$ cat config.mk
export PLATFORM = asap7
export DESIGN_NAME = bg_layer_sequencer
export DESIGN_NICKNAME = d
export VERILOG_FILES = /design/src/rtl/color_pkg.sv /design/src/rtl/display_pkg.sv /design/src/rtl/layer_priority_mux.sv /design/src/rtl/bg_layer_sequencer.sv
export SDC_FILE = /design/constraint.sdc
export NUM_CORES = 1
export LEC_CHECK = 0
export BUFFER_PORTS_ARGS = -buffer_cell BUFx4_ASAP7_75t_R
export CAP_MARGIN = 10
export CORE_UTILIZATION = 50
export CORNER = WC
export CTS_BUF_LIST = BUFx8_ASAP7_75t_R
export DETAILED_ROUTE_END_ITERATION = 6
export PLACE_DENSITY = 0.79
export REMOVE_ABC_BUFFERS = 1
export SYNTH_ARGS = -nofsm -noshare
export SYNTH_HDL_FRONTEND = slang
export SYNTH_HIERARCHICAL = 1
export SYNTH_MINIMUM_KEEP_SIZE = 0
export SYNTH_SLANG_ARGS = --single-unit
export TNS_END_PERCENT = 20
$ cat constraint.sdc
# times in ps, capacitances in fF
create_clock -name clk -period 570 [get_ports clk]
set_clock_uncertainty 20 [all_clocks]
set_input_delay 28.5 -clock clk [delete_from_list [all_inputs] [get_ports clk]]
set_output_delay 28.5 -clock clk [all_outputs]
set_load 1 [all_outputs]
$ cat src/rtl/color_pkg.sv
// rtl/color_pkg.sv - pixel color type and named colors
package color_pkg;

  typedef struct packed {
    logic [3:0] r;
    logic [3:0] g;
    logic [3:0] b;
  } rgb_t;

  localparam rgb_t BLACK = '0;

endpackage

$ cat src/rtl/display_pkg.sv
// rtl/display_pkg.sv - display geometry and background renderer configuration
package display_pkg;

  localparam int H_ACTIVE     = 640;
  localparam int V_ACTIVE     = 480;
  localparam int N_LAYERS_DEF = 4;
  localparam int STEP_W_DEF   = 4;

  // Renderer configuration as latched at a frame boundary.
  typedef struct packed {
    logic [N_LAYERS_DEF-1:0] mask;
    logic [STEP_W_DEF-1:0]   step;
    logic                    pause;
  } bg_cfg_t;

endpackage

$ cat src/rtl/layer_priority_mux.sv
// rtl/layer_priority_mux.sv - first-one select over layer enables, index 0 wins
module layer_priority_mux
  import color_pkg::*;
#(
  parameter int N  = 4,
  parameter int LW = (N > 1) ? $clog2(N) : 1
) (
  input  logic [N-1:0]  en,
  input  rgb_t [N-1:0]  colors,
  output rgb_t          color,
  output logic [LW-1:0] idx,
  output logic          hit
);

  // Scan from the lowest priority up so the lowest enabled index is the last writer.
  always_comb begin
    color = BLACK;
    idx   = '0;
    hit   = 1'b0;
    for (int i = N - 1; i >= 0; i--) begin
      if (en[i]) begin
        color = colors[i];
        idx   = LW'(i);
        hit   = 1'b1;
      end
    end
  end

endmodule

$ cat src/rtl/bg_layer_sequencer.sv
// rtl/bg_layer_sequencer.sv - frame-synchronous scroll/config control and layer compositor
module bg_layer_sequencer
  import color_pkg::*;
#(
  parameter int                N_LAYERS   = 4,
  parameter int                H_ACTIVE   = display_pkg::H_ACTIVE,
  parameter int                STEP_W     = 4,
  parameter logic [N_LAYERS-1:0] RESET_MASK = '1,
  parameter int                LW         = (N_LAYERS > 1) ? $clog2(N_LAYERS) : 1
) (
  input  logic                clk,
  input  logic                rst_n,
  input  logic [9:0]          x,
  input  logic [9:0]          y,
  input  logic                de,
  input  logic                vsync,
  output logic [9:0]          x_scr,
  input  logic [N_LAYERS-1:0] layer_en,
  input  rgb_t [N_LAYERS-1:0] layer_color,
  input  logic                cfg_valid,
  output logic                cfg_ready,
  input  logic [N_LAYERS-1:0] cfg_mask,
  input  logic [STEP_W-1:0]   cfg_step,
  input  logic                cfg_pause,
  output logic [9:0]          scroll_x,
  output logic [15:0]         frame_cnt,
  output rgb_t                out_color,
  output logic                out_de,
  output logic [LW-1:0]       out_layer,
  output logic                out_hit
);

  display_pkg::bg_cfg_t active_q, active_d, shadow_q, shadow_d;
  logic                 vsync_q, vsync_d, pending_q, pending_d;
  logic [9:0]           scroll_q, scroll_d;
  logic [15:0]          frame_q, frame_d;
  logic                 tick, cfg_accept;
  logic [10:0]          x_sum, s_sum;

  logic [N_LAYERS-1:0]  en_s1_q, en_s1_d;
  rgb_t [N_LAYERS-1:0]  col_s1_q, col_s1_d;
  logic                 de_s1_q, de_s1_d;
  rgb_t                 out_color_q, out_color_d, mux_color;
  logic [LW-1:0]        out_layer_q, out_layer_d, mux_idx;
  logic                 out_de_q, out_de_d, out_hit_q, out_hit_d, mux_hit;

  // y is carried for renderer alignment only; nothing here depends on it.
  logic unused_y;
  assign unused_y = ^y;

  assign tick       = vsync & ~vsync_q;
  assign cfg_ready  = ~pending_q;
  assign cfg_accept = cfg_valid & ~pending_q;
  assign scroll_x   = scroll_q;
  assign frame_cnt  = frame_q;

  // Scrolled x for the renderers: one conditional subtract wraps into the visible range.
  always_comb begin
    x_sum = {1'b0, x} + {1'b0, scroll_q};
    x_scr = (x_sum >= 11'(H_ACTIVE)) ? 10'(x_sum - 11'(H_ACTIVE)) : x_sum[9:0];
  end

  // Frame-boundary logic: shadow capture, scroll advance with the old config, then config swap.
  always_comb begin
    vsync_d   = vsync;
    scroll_d  = scroll_q;
    frame_d   = frame_q;
    active_d  = active_q;
    shadow_d  = shadow_q;
    pending_d = pending_q;
    s_sum     = {1'b0, scroll_q} + 11'(active_q.step);
    if (cfg_accept) begin
      shadow_d  = '{mask: cfg_mask, step: cfg_step, pause: cfg_pause};
      pending_d = 1'b1;
    end
    if (tick) begin
      frame_d = frame_q + 16'd1;
      if (!active_q.pause) begin
        scroll_d = (s_sum >= 11'(H_ACTIVE)) ? 10'(s_sum - 11'(H_ACTIVE)) : s_sum[9:0];
      end
      if (pending_q) begin
        active_d  = shadow_q;
        pending_d = 1'b0;
      end
    end
  end

  layer_priority_mux #(.N(N_LAYERS), .LW(LW)) u_mux (
    .en     (en_s1_q),
    .colors (col_s1_q),
    .color  (mux_color),
    .idx    (mux_idx),
    .hit    (mux_hit)
  );

  // Two-stage compositor: S1 masks and aligns, S2 registers the winning layer.
  always_comb begin
    en_s1_d     = layer_en & active_q.mask;
    col_s1_d    = layer_color;
    de_s1_d     = de;
    out_de_d    = de_s1_q;
    out_color_d = BLACK;
    out_layer_d = '0;
    out_hit_d   = 1'b0;
    if (de_s1_q && mux_hit) begin
      out_color_d = mux_color;
      out_layer_d = mux_idx;
      out_hit_d   = 1'b1;
    end
  end

  // State registers; reset aborts any pixels in flight immediately.
  always_ff @(posedge clk or negedge rst_n) begin
    if (!rst_n) begin
      vsync_q     <= 1'b0;
      scroll_q    <= '0;
      frame_q     <= '0;
      active_q    <= '{mask: RESET_MASK, step: '0, pause: 1'b0};
      shadow_q    <= '0;
      pending_q   <= 1'b0;
      en_s1_q     <= '0;
      col_s1_q    <= '0;
      de_s1_q     <= 1'b0;
      out_color_q <= BLACK;
      out_de_q    <= 1'b0;
      out_layer_q <= '0;
      out_hit_q   <= 1'b0;
    end else begin
      vsync_q     <= vsync_d;
      scroll_q    <= scroll_d;
      frame_q     <= frame_d;
      active_q    <= active_d;
      shadow_q    <= shadow_d;
      pending_q   <= pending_d;
      en_s1_q     <= en_s1_d;
      col_s1_q    <= col_s1_d;
      de_s1_q     <= de_s1_d;
      out_color_q <= out_color_d;
      out_de_q    <= out_de_d;
      out_layer_q <= out_layer_d;
      out_hit_q   <= out_hit_d;
    end
  end

  assign out_color = out_color_q;
  assign out_de    = out_de_q;
  assign out_layer = out_layer_q;
  assign out_hit   = out_hit_q;

endmodule
-- Word-level counts from Yosys, hierarchy flattened
Index checks and enable logic that the tools add are counted.
- add/sub/neg operators: 5
- reductions and logical operators: 3
- bitwise logic cells: 6
- multiplexer cells: 20
- order comparisons: 2
- operators with widths (cell ; count):
    $mux W12 ; 5
    $ge A11 B10 Y1 const B ; 2
    $mux W10 ; 2
    $sub A10 B10 Y10 const B ; 2
    $add A16 B1 Y16 const B ; 1
    $add A10 B10 Y11 ; 1
    $add A10 B4 Y11 ; 1
    $mux W2 ; 5
    $mux W1 ; 8
    $and A4 B4 Y4 ; 1
    $reduce_and A2 Y1 ; 2
    $not A1 Y1 ; 3
    $and A1 B1 Y1 ; 2
    $logic_and A1 B1 Y1 ; 1
- bits in registers: 115
- word-level logic and storage cells: 66
- output and inout bits: 53
- input bits: 86

-- Longest topological paths before layout
Gate-level depths: netlist (run 1).
- depth after elaboration: 6
- mapped depth: 11
- gate-level depth less buffers: 11

-- By module
The synthesis (run 1) kept the hierarchy.
- modules (own cells, without submodules) (module ; times used ; area each (sq um) ; cells each ; sequential area each (sq um)):
    bg_layer_sequencer ; 1 ; 73.177 ; 454 ; 43.594
    layer_priority_mux ; 1 ; 6.678 ; 64 ; 0.000

-- Least setup slack after synthesis (run 1)
Ideal clock, no wire load.
- kind: flip-flop to flip-flop
- start: reg vsync_q
- end: reg frame_q[15], in the netlist frame_cnt[15]
- data arrival time: 535.1 ps
- cell stages (with the launch flop): 9
- path slack: -22.4 ps
- path buffers: 0
- period minus slack after synthesis: 592.4 ps
- library setup time: 37.3 ps
- cells stage by stage: DFFASRHQNx1 > NAND2x2 > OR5x1 > OR2x2 > OR5x2 > OR4x1 > OR2x2 > OR3x1 > XNOR2x1
- cells in the longest elaborated chain, start to end: 2
- RTL lines (element ; line ; text):
    start: declaration ; bg_layer_sequencer.sv:34 ; logic vsync_q, vsync_d, pending_q, pending_d;
    start signal: assignment ; bg_layer_sequencer.sv:129 ; vsync_q <= vsync_d;
    $not A1 Y1 ; bg_layer_sequencer.sv:51 ; assign tick = vsync & ~vsync_q;
    $and A1 B1 Y1 ; bg_layer_sequencer.sv:51 ;
    end signal: assignment ; bg_layer_sequencer.sv:131 ; frame_q <= frame_d;
    end: declaration ; bg_layer_sequencer.sv:36 ; logic [15:0] frame_q, frame_d;
Every way passes these cells.
A chain may end at the register's enable or synchronous reset.

-- Worst setup path after layout (run 1)
- start: reg scroll_q[0], in the netlist scroll_x[0]
- end: out x_scr[8]
- cells in the longest elaborated chain, start to end: 3
- elaborated cells on any way between the ends: 4
- RTL lines (element ; line ; text):
    start: declaration ; bg_layer_sequencer.sv:35 ; logic [9:0] scroll_q, scroll_d;
    start signal: assignment ; bg_layer_sequencer.sv:130 ; scroll_q <= scroll_d;
    $add A10 B10 Y11 * ; bg_layer_sequencer.sv:59 ; x_sum = {1'b0, x} + {1'b0, scroll_q};
    $sub A10 B10 Y10 / $ge A11 B10 Y1 (equally long branches) ; bg_layer_sequencer.sv:60 ; x_scr = (x_sum >= 11'(H_ACTIVE)) ? 10'(x_sum - 11'(H_ACTIVE)) : x_sum[9:0];
    $mux W10 * ; bg_layer_sequencer.sv:60 ;
    end: declaration ; bg_layer_sequencer.sv:17 ; output logic [9:0] x_scr,
Every way passes the cells marked *; elsewhere a longest branch is shown, timed or not.

==> flow_summary.html, run 1 <==
<table>
<tr><th>Metric</th><th>Value</th></tr>
<tr><th colspan="2">Pwr</th></tr>
<tr><td>Leakage power</td><td>1230 nW</td></tr>
<tr><td>PwrDens</td><td>6120 nW/µm²</td></tr>
<tr><td>Maximum vdd drop</td><td>2.10 mV</td></tr>
<tr><th colspan="2">Setup path</th></tr>
<tr><td>Endpoint kind of the worst setup timing path</td><td>output port</td></tr>
<tr><td>Arrival @ worst endpoint</td><td>609 ps</td></tr>
<tr><td>Crit path max fanout</td><td>5</td></tr>
<tr><td>R2R Path End</td><td>scroll_x[7]</td></tr>
<tr><td>Type of element launching the critical path</td><td>flop</td></tr>
<tr><td>Startpoint of the worst register-to-register path</td><td>scroll_x[0]</td></tr>
<tr><td>Worst Path Buf+Inv</td><td>2</td></tr>
<tr><td>WS Path Type</td><td>flop to output port</td></tr>
<tr><td>Most used cell along the critical path</td><td>MAJx2</td></tr>
<tr><td>Kind of cell with the highest combined delay on the critical path</td><td>adder cells</td></tr>
<tr><td>Slowest stage cell, crit path</td><td>DFFASRHQNx1</td></tr>
<tr><td>Critical path required time</td><td>522 ps</td></tr>
<tr><td>Worst reg2reg path depth</td><td>12</td></tr>
<tr><td>Reg2Reg Setup Slack</td><td>-39 ps</td></tr>
<tr><td>Stage delay of the slowest cell on the critical path</td><td>93 ps</td></tr>
<tr><td>Cell breakdown of the critical path</td><td>INVx1 -&gt; AND2x2 -&gt; FAx1 -&gt; MAJx2 -&gt; OA21x2 -&gt; OA211x2 -&gt; MAJx2 -&gt; MAJx2 -&gt; AO21x1 -&gt; AO21x1 -&gt; BUFx4f</td></tr>
<tr><th colspan="2">Timing</th></tr>
<tr><td>Final period utilization</td><td>1.15</td></tr>
<tr><td>Remaining max-slew budget at the tightest pin</td><td>0.458</td></tr>
<tr><td>Post-route setup slack</td><td>-87.3 ps</td></tr>
<tr><td>Number of endpoints failing setup at the final stage</td><td>6</td></tr>
<tr><td>Hold slack final</td><td>11.2 ps</td></tr>
<tr><td>Minimum period implied by the final worst setup slack</td><td>657 ps</td></tr>
<tr><td>Worst-Margin Slew</td><td>173 ps</td></tr>
<tr><td>Peak Freq</td><td>1520 MHz</td></tr>
<tr><td>RSZ-0062 raised after global routing</td><td>true</td></tr>
<tr><td>Hold violation count in the final report</td><td>0</td></tr>
<tr><td>Sum of negative setup slack</td><td>-289 ps</td></tr>
<tr><td>Max-slew violation count</td><td>0</td></tr>
<tr><th colspan="2">Logic synthesis</th></tr>
<tr><td>Synthesized area per cell</td><td>0.154 µm²</td></tr>
<tr><td>Synth top area share</td><td>0.546</td></tr>
<tr><td>Fraction of synthesis flops using an asynchronous set or reset pin</td><td>1.00</td></tr>
<tr><td>Cell taking the most area after synthesis</td><td>DFFASRHQNx1</td></tr>
<tr><td>Warnings, synthesis</td><td>33</td></tr>
<tr><td>Share of the yosys chip area belonging to registers</td><td>0.546</td></tr>
<tr><td>Yosys cell types</td><td>40</td></tr>
<tr><td>Number of cells produced by synthesis</td><td>518</td></tr>
<tr><td>Top_reg_cell synth</td><td>DFFASRHQNx1</td></tr>
<tr><td>Cell types with the largest area share after synthesis</td><td>DFFASRHQNx1 55%, INVx1 6.2%, XNOR2x2 5.8%, AND2x2 5.3%, AO21x1 3.3%</td></tr>
<tr><td>Number of synthesized register bits</td><td>115</td></tr>
<tr><td>Post-synthesis cell area</td><td>79.9 µm²</td></tr>
<tr><th colspan="2">Worst hold path</th></tr>
<tr><td>Worst Hold Class</td><td>input port to flop</td></tr>
<tr><td>Endpoint of the worst hold path</td><td>col_s1_q[14]</td></tr>
<tr><td>Cell depth of the worst hold path</td><td>4</td></tr>
<tr><td>Min-Delay Startpoint</td><td>layer_color[14]</td></tr>
<tr><th colspan="2">Clock network</th></tr>
<tr><td>Clk pin slew, worst setup/hold paths</td><td>21 ps</td></tr>
<tr><td>Clock network latency to the later pin of the worst-skew pair</td><td>89 ps</td></tr>
<tr><td>Sinks on Clock Net</td><td>115</td></tr>
<tr><td>Maximum number of buffers from clock root to sink</td><td>2</td></tr>
<tr><td>Clock buffer count from CTS</td><td>17</td></tr>
<tr><td>TritonCTS clock tree</td><td>built</td></tr>
<tr><td>Maximum level of the CTS H-tree</td><td>4</td></tr>
<tr><td>Clock tree root driver cell</td><td>BUFx8</td></tr>
<tr><th colspan="2">Routing</th></tr>
<tr><td>Total wirelength of the detailed-routed design</td><td>1890 µm</td></tr>
<tr><td>DRC marker count from the first detailed-route iteration</td><td>139</td></tr>
<tr><td>Avg WL per Cell</td><td>1.75 µm</td></tr>
<tr><td>Vias/cell</td><td>5.86</td></tr>
<tr><td>Antenna violation net count after detailed routing</td><td>0</td></tr>
<tr><td>Remaining design rule violation count</td><td>0</td></tr>
<tr><td>Pre-antenna DRT Iters</td><td>4</td></tr>
<tr><td>Via count</td><td>6343</td></tr>
<tr><th colspan="2">Final layout</th></tr>
<tr><td>Final antenna diode count</td><td>0</td></tr>
<tr><td>Fraction of layout instances using a drive strength above 1</td><td>0.517</td></tr>
<tr><td>Synth-to-Final Area Change</td><td>49.4%</td></tr>
<tr><td>Net count, final</td><td>1066</td></tr>
<tr><td>Fill cell count</td><td>717</td></tr>
<tr><th colspan="2">Die</th></tr>
<tr><td>Die ar.</td><td>214 µm²</td></tr>
<tr><td>Number of top-level design ports</td><td>139</td></tr>
<tr><td>Std cell rows</td><td>46</td></tr>
<tr><td>Initial core utilization</td><td>0.511</td></tr>
<tr><td>Die boundary width</td><td>14.6 µm</td></tr>
<tr><td>Die Span Y</td><td>14.6 µm</td></tr>
<tr><td>Placeable Area</td><td>156 µm²</td></tr>
<tr><th colspan="2">Run status</th></tr>
<tr><td>Violated checks</td><td>setup timing</td></tr>
<tr><td>Result of the run</td><td>complete, but fails checks</td></tr>
<tr><th colspan="2">GRT</th></tr>
<tr><td>Vias in the first global route</td><td>6303</td></tr>
<tr><td>Congestion Overflow GR</td><td>0</td></tr>
<tr><td>First-pass GRT wire length</td><td>2980 µm</td></tr>
<tr><td>Total track usage</td><td>0.111</td></tr>
<tr><td>Maximum number of pins on one net before global-route repair</td><td>59</td></tr>
<tr><th colspan="2">Placed design</th></tr>
<tr><td>Number of input and output port buffers inserted</td><td>128</td></tr>
<tr><td>Estimated wirelength of the detail-placed design</td><td>1170 µm</td></tr>
<tr><td>Routability congestion estimate</td><td>0.579</td></tr>
<tr><th colspan="2">Run</th></tr>
<tr><td>Max capacitance violation total</td><td>0</td></tr>
</table>
## synth_stat cells (9+ instances only)
master	instances
MAJx2	10
AO21x1	30
NAND2x1	21
BUFx2	14
OA222x2	11
OR3x1	9
OA21x2	12
AND3x1	24
AND2x2	48
XNOR2x2	29
INVx1	114
NOR2x1	16
DFFASRHQNx1	115
## metal layers
metal / vias up / GRT usage / wire length [µm]
M1: 2429 / - / -
M2: 3372 / 0.218 / 552
M3: 446 / 0.247 / 1020
M4: 96 / 0.0361 / 224
M5: 0 / 0.0411 / 88
M6: 0 / 0 / 0
M7: - / 0 / 0
## cell usage in the layout (no fill, tap or decap), types with 4 or more instances in the layout
cell type	n
AND2x2	47
AND3x1	23
AO21x1	30
AOI21x1	5
BUFx2	212
BUFx4	125
BUFx8	19
DFFASRHQNx1	115
INVx1	116
INVx2	8
MAJx2	10
NAND2x1	21
NAND3x1	4
NOR2x1	16
OA211x2	6
OA21x2	12
OA222x2	11
OAI21x1	8
OR2x2	8
OR3x1	9
TIEHIx1	115
XNOR2x2	29
## per-stage QoR
stage	area [µm²]	cells	util	worst slack, ps	total power [mW]
6_report	119	1082	0.764	-87.3	0.730
3_3_place_gp	102	866	0.650	-13.6	0.542
4_1_cts	119	1078	0.762	-89.0	0.727
5_1_grt	119	1082	0.764	-110	0.756
2_1_floorplan	83.4	614	-	-22.4	0.431
3_5_place_dp	102	866	0.650	-20.2	0.549
## worst max-delay path by stage
stage                      from            end  slack, ps  cells after the start
floorplan               vsync_q  frame_cnt[15]        -22                      8
global placement    scroll_x[0]       x_scr[8]        -14                     11
detailed placement  scroll_x[0]       x_scr[8]        -20                     11
CTS                 scroll_x[0]       x_scr[8]        -89                     11
global route        scroll_x[0]       x_scr[8]       -110                     11
finish              scroll_x[0]       x_scr[8]        -87                     11
## worst min-delay path, stage by stage
cell,delay (ps)
BUFx2,23
BUFx2,26
BUFx4,37
BUFx2,28
## logic make-up (layout without fill, tap and decap cells)
family | Yosys count | after routing | synth area share
buffers and inverters | 134 | 492 | 0.0822
adder cells (fa/ha/maj) | 12 | 12 | 0.0215
flip-flops | 115 | 115 | 0.546
AND/OR/NAND/NOR | 141 | 141 | 0.162
XOR/XNOR | 33 | 33 | 0.0665
other | 1 | 115 | 0.000548
AO/OA/AOI/OAI | 82 | 82 | 0.121
## area by class of cell
class	count	area, µm²	area share
sequential	115	43.6	0.365
multi-input combinational	268	29.7	0.249
timing repair buffer	345	29.1	0.244
inverter	116	5.12	0.0429
tie	115	5.03	0.0422
clock buffer	18	3.15	0.0264
tap	92	2.68	0.0225
clock inverter	13	0.860	0.00721
## flip-flops by register name (all words and copies together) (netlist names), 2 cells and up
| register | cells |
|---|---|
| out_layer | 2 |
| shadow_q | 9 |
| col_s1_q | 48 |
| frame_cnt | 16 |
| out_color | 12 |
| active_q | 9 |
| scroll_x | 10 |
| en_s1_q | 4 |
## power breakdown
| part | internal [mW] | leakage (nW) | switching [mW] | total (mW) |
|---|---|---|---|---|
| sequential | 0.196 | 278 | 0.0219 | 0.218 |
| combinational | 0.206 | 877 | 0.143 | 0.350 |
| clock | 0.0890 | 71.1 | 0.0727 | 0.162 |
## timing repair
item / 4_1_cts / 5_1_grt
hold buffers: 180 / 3
pin swaps: 7 / 3
setup buffers: 1 / 1
endpoints found under the hold margin: 126 / 3
endpoints found under the setup margin: 7 / 10
(Power assumes the default switching activity.)
==> run 2: changes to the inputs <==
- SETUP_SLACK_MARGIN: unset -> 50.0
==> flow_summary.html, run 2 (synthesized netlist as in run 1, its figures left out) <==
<table>
<tr><th>Metric</th><th>Value</th></tr>
<tr><th colspan="2">Run status</th></tr>
<tr><td>Result of the run</td><td>complete, but fails checks</td></tr>
<tr><td>Violated checks</td><td>setup timing</td></tr>
<tr><th colspan="2">Pwr</th></tr>
<tr><td>Sequential power share</td><td>0.298</td></tr>
<tr><td>PwrDens</td><td>6140 nW/µm²</td></tr>
<tr><td>Switching power of the nets</td><td>0.239 mW</td></tr>
<tr><td>Switching share of power</td><td>0.326</td></tr>
<tr><td>Internal power</td><td>0.493 mW</td></tr>
<tr><td>Maximum vdd drop</td><td>2.11 mV</td></tr>
<tr><td>Leakage power</td><td>1230 nW</td></tr>
<tr><td>Clock share of power</td><td>0.222</td></tr>
<tr><td>Proportion of power drawn by combinational gates</td><td>0.480</td></tr>
<tr><th colspan="2">Timing</th></tr>
<tr><td>Hold slack final</td><td>10.6 ps</td></tr>
<tr><td>Worst-Margin Slew</td><td>171 ps</td></tr>
<tr><td>Max-slew violation count</td><td>0</td></tr>
<tr><td>Number of endpoints failing setup at the final stage</td><td>6</td></tr>
<tr><td>RSZ-0062 raised after global routing</td><td>true</td></tr>
<tr><td>Minimum period implied by the final worst setup slack</td><td>657 ps</td></tr>
<tr><td>Hold violation count in the final report</td><td>0</td></tr>
<tr><td>Remaining max-slew budget at the tightest pin</td><td>0.467</td></tr>
<tr><td>Peak Freq</td><td>1520 MHz</td></tr>
<tr><td>Post-route setup slack</td><td>-87.1 ps</td></tr>
<tr><td>Final period utilization</td><td>1.15</td></tr>
<tr><th colspan="2">Setup path</th></tr>
<tr><td>WS Path Type</td><td>flop to output port</td></tr>
<tr><td>Critical path required time</td><td>522 ps</td></tr>
<tr><td>Timing startpoint of the critical path</td><td>scroll_x[0]</td></tr>
<tr><td>Slowest stage cell, crit path</td><td>DFFASRHQNx1</td></tr>
<tr><td>Type of element launching the critical path</td><td>flop</td></tr>
<tr><td>Startpoint of the worst register-to-register path</td><td>scroll_x[0]</td></tr>
<tr><td>Worst Path Buf+Inv</td><td>2</td></tr>
<tr><td>Crit path max fanout</td><td>5</td></tr>
<tr><td>Kind of cell with the highest combined delay on the critical path</td><td>adder cells</td></tr>
<tr><td>Most used cell along the critical path</td><td>MAJx2</td></tr>
<tr><td>Endpoint kind of the worst setup timing path</td><td>output port</td></tr>
<tr><td>Stage delay of the slowest cell on the critical path</td><td>93 ps</td></tr>
<tr><td>Cell breakdown of the critical path</td><td>INVx1 -&gt; AND2x2 -&gt; FAx1 -&gt; MAJx2 -&gt; OA21x2 -&gt; OA211x2 -&gt; MAJx2 -&gt; MAJx2 -&gt; AO21x1 -&gt; AO21x1 -&gt; BUFx4f</td></tr>
<tr><td>Arrival @ worst endpoint</td><td>609 ps</td></tr>
<tr><th colspan="2">Clock network</th></tr>
<tr><td>Clock tree root driver cell</td><td>BUFx8</td></tr>
<tr><td>Clock buffer count from CTS</td><td>17</td></tr>
<tr><td>Clock network latency to the later pin of the worst-skew pair</td><td>88 ps</td></tr>
<tr><td>Maximum level of the CTS H-tree</td><td>4</td></tr>
<tr><td>Sinks on Clock Net</td><td>115</td></tr>
<tr><td>Clk pin slew, worst setup/hold paths</td><td>22 ps</td></tr>
<tr><td>Maximum number of buffers from clock root to sink</td><td>2</td></tr>
<tr><td>TritonCTS clock tree</td><td>built</td></tr>
<tr><th colspan="2">Die</th></tr>
<tr><td>Initial core utilization</td><td>0.511</td></tr>
<tr><td>Placeable Area</td><td>156 µm²</td></tr>
<tr><td>Die Span Y</td><td>14.6 µm</td></tr>
<tr><td>Number of top-level design ports</td><td>139</td></tr>
<tr><td>Die ar.</td><td>214 µm²</td></tr>
<tr><td>Std cell rows</td><td>46</td></tr>
<tr><td>Die boundary width</td><td>14.6 µm</td></tr>
<tr><th colspan="2">Final layout</th></tr>
<tr><td>Highest-count cells in the layout ignoring fill and taps</td><td>212 x BUFx2, 126 x BUFx4, 115 x INVx1, 115 x DFFASRHQNx1, 115 x TIEHIx1</td></tr>
<tr><td>Register with the highest flop count</td><td>col_s1_q</td></tr>
<tr><td>Fraction of layout instances using a drive strength above 1</td><td>0.519</td></tr>
<tr><td>Synth-to-Final Area Change</td><td>49.7%</td></tr>
<tr><td>Fill cell count</td><td>711</td></tr>
<tr><td>Most common cell after layout, fill and taps aside</td><td>BUFx2</td></tr>
<tr><td>Flip-flop count of the largest register after layout</td><td>48</td></tr>
<tr><td>Net count, final</td><td>1068</td></tr>
<tr><td>Final antenna diode count</td><td>0</td></tr>
<tr><th colspan="2">Routing</th></tr>
<tr><td>DRC marker count from the first detailed-route iteration</td><td>120</td></tr>
<tr><td>Remaining design rule violation count</td><td>0</td></tr>
<tr><td>Total wirelength of the detailed-routed design</td><td>1870 µm</td></tr>
<tr><td>Avg WL per Cell</td><td>1.73 µm</td></tr>
<tr><td>Pre-antenna DRT Iters</td><td>4</td></tr>
<tr><td>Antenna violation net count after detailed routing</td><td>0</td></tr>
<tr><td>Via count</td><td>6371</td></tr>
<tr><td>Vias/cell</td><td>5.88</td></tr>
<tr><th colspan="2">GRT</th></tr>
<tr><td>Maximum number of pins on one net before global-route repair</td><td>59</td></tr>
<tr><td>Total track usage</td><td>0.111</td></tr>
<tr><td>Congestion Overflow GR</td><td>0</td></tr>
<tr><td>Vias in the first global route</td><td>6286</td></tr>
<tr><td>First-pass GRT wire length</td><td>2970 µm</td></tr>
<tr><th colspan="2">Placed design</th></tr>
<tr><td>Routability congestion estimate</td><td>0.579</td></tr>
<tr><td>Number of input and output port buffers inserted</td><td>128</td></tr>
<tr><td>Estimated wirelength of the detail-placed design</td><td>1170 µm</td></tr>
<tr><td>Pre-CTS setup slack</td><td>-20.2 ps</td></tr>
<tr><th colspan="2">Worst hold path</th></tr>
<tr><td>Worst Hold Class</td><td>input port to flop</td></tr>
<tr><td>Min-Delay Startpoint</td><td>layer_color[21]</td></tr>
<tr><th colspan="2">Run</th></tr>
<tr><td>Max capacitance violation total</td><td>0</td></tr>
</table>
[run 2: layout make-up]
| cell class | instances | area (µm²) | share of cell area |
|---|---|---|---|
| flip-flops and latches | 115 | 43.6 | 0.365 |
| multi-input cells | 268 | 29.7 | 0.249 |
| repair buffers | 347 | 29.3 | 0.245 |
| inverters | 116 | 5.13 | 0.0429 |
| tie cells | 115 | 5.03 | 0.0421 |
| clock buffers | 18 | 3.15 | 0.0263 |
| well taps | 92 | 2.68 | 0.0224 |
| clock inverters | 13 | 0.860 | 0.00720 |
[run 2: worst paths after layout]
path                            cells after the start  slack, ps            end
worst min register to register                      1         74    active_q[0]
max in group asynchronous                           5        439  frame_cnt[14]
worst min-delay path                                4         11   col_s1_q[21]
worst max-delay path                               11        -87       x_scr[8]
worst max register to register                     12        -39    scroll_x[7]
min in group asynchronous                           5         26    active_q[8]
[run 2: what timing repair did]
item,4_1_cts,5_1_grt
hold endpoints to repair,126,2
pin swaps,17,5
setup buffers,4,0
endpoints found under the setup margin,13,17
hold buffers,181,2
[run 2: layer usage]
layer | GRT usage | up-vias | routed length (µm)
M6 | 0 | 0 | 0
M5 | 0.0434 | 0 | 93
M1 | - | 2434 | -
M2 | 0.221 | 3425 | 574
M4 | 0.0372 | 92 | 208
M7 | 0 | - | 0
M3 | 0.240 | 420 | 995
[run 2: metrics by stage]
step / total power [mW] / cells / utilization / setup TNS, ps / area (µm²)
3_3_place_gp: 0.542 / 866 / 0.650 / -13.6 / 102
2_1_floorplan: 0.431 / 614 / - / -44.5 / 83.4
4_1_cts: 0.730 / 1082 / 0.764 / -300 / 119
5_1_grt: 0.759 / 1084 / 0.765 / -430 / 120
6_report: 0.733 / 1084 / 0.765 / -299 / 120
3_5_place_dp: 0.549 / 866 / 0.650 / -51.0 / 102
[run 2: worst register-to-register path, stage by stage, from the launching register on]
cell	delay [ps]
DFFASRHQNx1	93
BUFx2	42
OR2x2	38
INVx1	20
FAx1	35
MAJx2	53
MAJx2	45
OR4x1	83
INVx1	30
AND3x1	42
AO21x1	25
OA21x2	30
AO21x1	23
[run 2: power groups by stage]
stage	clock (mW)	sequential (mW)	combinational, mW
finish	0.163	0.219	0.352
global route	0.171	0.221	0.368
CTS	0.161	0.218	0.350
detailed placement	0	0.222	0.327
global placement	0	0.220	0.321
floorplan	0	0.223	0.208
==> run 3: changes to the inputs <==
--- a/config.mk
+++ b/config.mk
@@ -10,7 +10,6 @@
 export CORE_UTILIZATION = 50
 export CORNER = WC
-export CTS_BUF_LIST = BUFx8_ASAP7_75t_R
 export DETAILED_ROUTE_END_ITERATION = 6
-export PLACE_DENSITY = 0.79
+export PLACE_DENSITY = 0.76
 export REMOVE_ABC_BUFFERS = 1
 export SETUP_SLACK_MARGIN = 50.0
==> constraint.sdc (replaced) <==
# times in ps, capacitances in fF
create_clock -name clk -period 700 [get_ports clk]
set_clock_uncertainty 20 [all_clocks]
set_input_delay 35 -clock clk [delete_from_list [all_inputs] [get_ports clk]]
set_output_delay 35 -clock clk [all_outputs]
set_load 10 [all_outputs]
==> flow_summary.html, run 3 (synthesized netlist as in run 1, its figures left out) <==
<table>
<tr><th>Metric</th><th>Value</th></tr>
<tr><th colspan="2">Run status</th></tr>
<tr><td>Result of the run</td><td>complete, but fails checks</td></tr>
<tr><td>Violated checks</td><td>setup timing</td></tr>
<tr><th colspan="2">Routing</th></tr>
<tr><td>Via count</td><td>6601</td></tr>
<tr><td>Routed length on M2</td><td>590 µm</td></tr>
<tr><td>Remaining design rule violation count</td><td>0</td></tr>
<tr><td>Antenna violation net count after detailed routing</td><td>0</td></tr>
<tr><td>Pre-antenna DRT Iters</td><td>4</td></tr>
<tr><td>Total wirelength of the detailed-routed design</td><td>2040 µm</td></tr>
<tr><td>Wire length on M3</td><td>1110 µm</td></tr>
<tr><td>M4 Routed Length</td><td>228 µm</td></tr>
<tr><td>DRC marker count from the first detailed-route iteration</td><td>176</td></tr>
<tr><td>Avg WL per Cell</td><td>1.81 µm</td></tr>
<tr><td>Vias/cell</td><td>5.87</td></tr>
<tr><th colspan="2">Final layout</th></tr>
<tr><td>Reg area</td><td>43.6 µm²</td></tr>
<tr><td>Most common cell after layout, fill and taps aside</td><td>BUFx2</td></tr>
<tr><td>Fraction of layout instances using a drive strength above 1</td><td>0.543</td></tr>
<tr><td>Highest-count cells in the layout ignoring fill and taps</td><td>256 x BUFx2, 125 x BUFx4, 115 x DFFASRHQNx1, 115 x TIEHIx1, 109 x INVx1</td></tr>
<tr><td>Net count, final</td><td>1108</td></tr>
<tr><td>Final design instance area without fill</td><td>123 µm²</td></tr>
<tr><td>Register with the highest flop count</td><td>col_s1_q</td></tr>
<tr><td>Synth-to-Final Area Change</td><td>54.4%</td></tr>
<tr><td>Final antenna diode count</td><td>0</td></tr>
<tr><td>Fill cell count</td><td>678</td></tr>
<tr><td>Number of standard cells in the final layout excluding fillers</td><td>1125</td></tr>
<tr><td>Post-layout util</td><td>0.789</td></tr>
<tr><td>Combined area of the multi-input logic cells</td><td>29.7 µm²</td></tr>
<tr><td>Flip-flop count of the largest register after layout</td><td>48</td></tr>
<tr><th colspan="2">Timing</th></tr>
<tr><td>Final period utilization</td><td>1.03</td></tr>
<tr><td>Max-slew violation count</td><td>0</td></tr>
<tr><td>Hold violation count in the final report</td><td>0</td></tr>
<tr><td>Remaining max-slew budget at the tightest pin</td><td>0.364</td></tr>
<tr><td>Sum of negative setup slack</td><td>-45.4 ps</td></tr>
<tr><td>Minimum period implied by the final worst setup slack</td><td>724 ps</td></tr>
<tr><td>Hold slack final</td><td>7.09 ps</td></tr>
<tr><td>Worst-Margin Slew</td><td>203 ps</td></tr>
<tr><td>Number of endpoints failing setup at the final stage</td><td>3</td></tr>
<tr><td>Post-route setup slack</td><td>-24.2 ps</td></tr>
<tr><td>RSZ-0062 raised after global routing</td><td>true</td></tr>
<tr><td>Peak Freq</td><td>1380 MHz</td></tr>
<tr><th colspan="2">Pwr</th></tr>
<tr><td>Proportion of power drawn by combinational gates</td><td>0.532</td></tr>
<tr><td>Switching share of power</td><td>0.424</td></tr>
<tr><td>Sequential power share</td><td>0.248</td></tr>
<tr><td>PwrDens</td><td>5920 nW/µm²</td></tr>
<tr><td>Leakage power</td><td>1280 nW</td></tr>
<tr><td>Total chip power</td><td>0.730 mW</td></tr>
<tr><td>Maximum vdd drop</td><td>1.90 mV</td></tr>
<tr><td>Internal power</td><td>0.419 mW</td></tr>
<tr><td>Switching power of the nets</td><td>0.309 mW</td></tr>
<tr><td>Clock share of power</td><td>0.220</td></tr>
<tr><th colspan="2">Setup path</th></tr>
<tr><td>Endpoint kind of the worst setup timing path</td><td>output port</td></tr>
<tr><td>Worst Path Buf+Inv</td><td>2</td></tr>
<tr><td>Arrival @ worst endpoint</td><td>669 ps</td></tr>
<tr><td>Critical path required time</td><td>645 ps</td></tr>
<tr><td>Type of element launching the critical path</td><td>flop</td></tr>
<tr><td>Reg2Reg Setup Slack</td><td>47 ps</td></tr>
<tr><td>Kind of cell with the highest combined delay on the critical path</td><td>adder cells</td></tr>
<tr><td>WS Path Type</td><td>flop to output port</td></tr>
<tr><td>Cell breakdown of the critical path</td><td>INVx1 -&gt; AND2x2 -&gt; FAx1 -&gt; MAJx2 -&gt; OA21x2 -&gt; OA211x2 -&gt; MAJx2 -&gt; MAJx2 -&gt; AO21x1 -&gt; AO21x1 -&gt; BUFx6f</td></tr>
<tr><td>Most used cell along the critical path</td><td>MAJx2</td></tr>
<tr><td>Worst reg2reg path depth</td><td>13</td></tr>
<tr><td>R2R Path End</td><td>scroll_x[7]</td></tr>
<tr><td>Startpoint of the worst register-to-register path</td><td>scroll_x[0]</td></tr>
<tr><td>Stage delay of the slowest cell on the critical path</td><td>94 ps</td></tr>
<tr><td>Crit path max fanout</td><td>5</td></tr>
<tr><td>Slowest stage cell, crit path</td><td>DFFASRHQNx1</td></tr>
<tr><th colspan="2">Clock network</th></tr>
<tr><td>Clock network latency to the later pin of the worst-skew pair</td><td>125 ps</td></tr>
<tr><td>TritonCTS clock tree</td><td>built</td></tr>
<tr><td>Clk pin slew, worst setup/hold paths</td><td>24 ps</td></tr>
<tr><td>Sinks on Clock Net</td><td>115</td></tr>
<tr><td>Maximum level of the CTS H-tree</td><td>4</td></tr>
<tr><td>Maximum number of buffers from clock root to sink</td><td>2</td></tr>
<tr><td>Clock buffer count from CTS</td><td>17</td></tr>
<tr><td>Clock tree root driver cell</td><td>BUFx4</td></tr>
<tr><th colspan="2">Placed design</th></tr>
<tr><td>Routability congestion estimate</td><td>0.566</td></tr>
<tr><td>Estimated wirelength of the detail-placed design</td><td>1130 µm</td></tr>
<tr><td>Dpl cell area</td><td>99.5 µm²</td></tr>
<tr><td>Pre-CTS setup slack</td><td>71.3 ps</td></tr>
<tr><td># placed instances</td><td>839</td></tr>
<tr><td>Number of input and output port buffers inserted</td><td>128</td></tr>
<tr><th colspan="2">Die</th></tr>
<tr><td>Die boundary width</td><td>14.6 µm</td></tr>
<tr><td>Placeable Area</td><td>156 µm²</td></tr>
<tr><td>Die ar.</td><td>214 µm²</td></tr>
<tr><td>Die Span Y</td><td>14.6 µm</td></tr>
<tr><td>Number of top-level design ports</td><td>139</td></tr>
<tr><td>Initial core utilization</td><td>0.511</td></tr>
<tr><td>Std cell rows</td><td>46</td></tr>
<tr><th colspan="2">Run</th></tr>
<tr><td>Max capacitance violation total</td><td>0</td></tr>
<tr><th colspan="2">Worst hold path</th></tr>
<tr><td>Cell depth of the worst hold path</td><td>5</td></tr>
<tr><td>Worst Hold Class</td><td>input port to flop</td></tr>
<tr><td>Min-Delay Startpoint</td><td>layer_color[39]</td></tr>
<tr><td>Endpoint of the worst hold path</td><td>col_s1_q[39]</td></tr>
<tr><th colspan="2">GRT</th></tr>
<tr><td>Congestion Overflow GR</td><td>0</td></tr>
<tr><td>Vias in the first global route</td><td>6225</td></tr>
<tr><td>Maximum number of pins on one net before global-route repair</td><td>73</td></tr>
<tr><td>First-pass GRT wire length</td><td>2860 µm</td></tr>
<tr><td>Total track usage</td><td>0.105</td></tr>
</table>
==> run 3: cell count changes in the layout (fill, tap and decap cells not counted), sizes merged <==
| cell | delta |
|---|---|
| INV | +1 |
| BUF | +39 |
| CKINVDC | +1 |
==> run 3: routing by layer <==
metal,track usage,part of all wire,up-vias
M5,0.0324,0.053,0
M2,0.206,0.29,3524
M3,0.233,0.55,462
M6,0,0,0
M7,0,0,-
M1,-,-,2514
M4,0.0411,0.11,101
==> run 3: layout make-up <==
cell class                      instances  share of cell area
Clock buffer                           17              0.0273
Clock inverter                         15              0.0124
Tie cell                              115              0.0408
Inverter                              116              0.0420
Multi-Input combinational cell        268               0.241
Sequential cell                       115               0.353
Tap cell                               92              0.0218
Timing Repair Buffer                  387               0.262
==> run 3: what timing repair did <==
item	CTS	global route
endpoints found under the hold margin	142	35
hold buffers	176	70
setup endpoints to repair	3	3
pin swaps	4	5
setup buffers	6	2
==> run 3: worst max path at each step <==
stage	start	endpoint	cells past startpoint
floorplan	scroll_x[0]	x_scr[8]	10
global placement	scroll_x[6]	x_scr[7]	9
detailed placement	scroll_x[6]	x_scr[7]	9
CTS	scroll_x[0]	x_scr[8]	11
global route	scroll_x[0]	x_scr[8]	11
finish	scroll_x[0]	x_scr[8]	11
==> run 3: power groups by stage <==
stage | logic [mW] | registers (mW) | clock network [mW]
6_report | 0.388 | 0.181 | 0.161
3_3_place_gp | 0.347 | 0.182 | 0
4_1_cts | 0.380 | 0.181 | 0.159
5_1_grt | 0.400 | 0.183 | 0.166
2_1_floorplan | 0.271 | 0.182 | 0
3_5_place_dp | 0.351 | 0.183 | 0
==> run 3: worst min-delay path, cell delays in order <==
cell and delay [ps]:
BUFx2 23, BUFx2 27, BUFx2 27, BUFx4 37, BUFx2 28
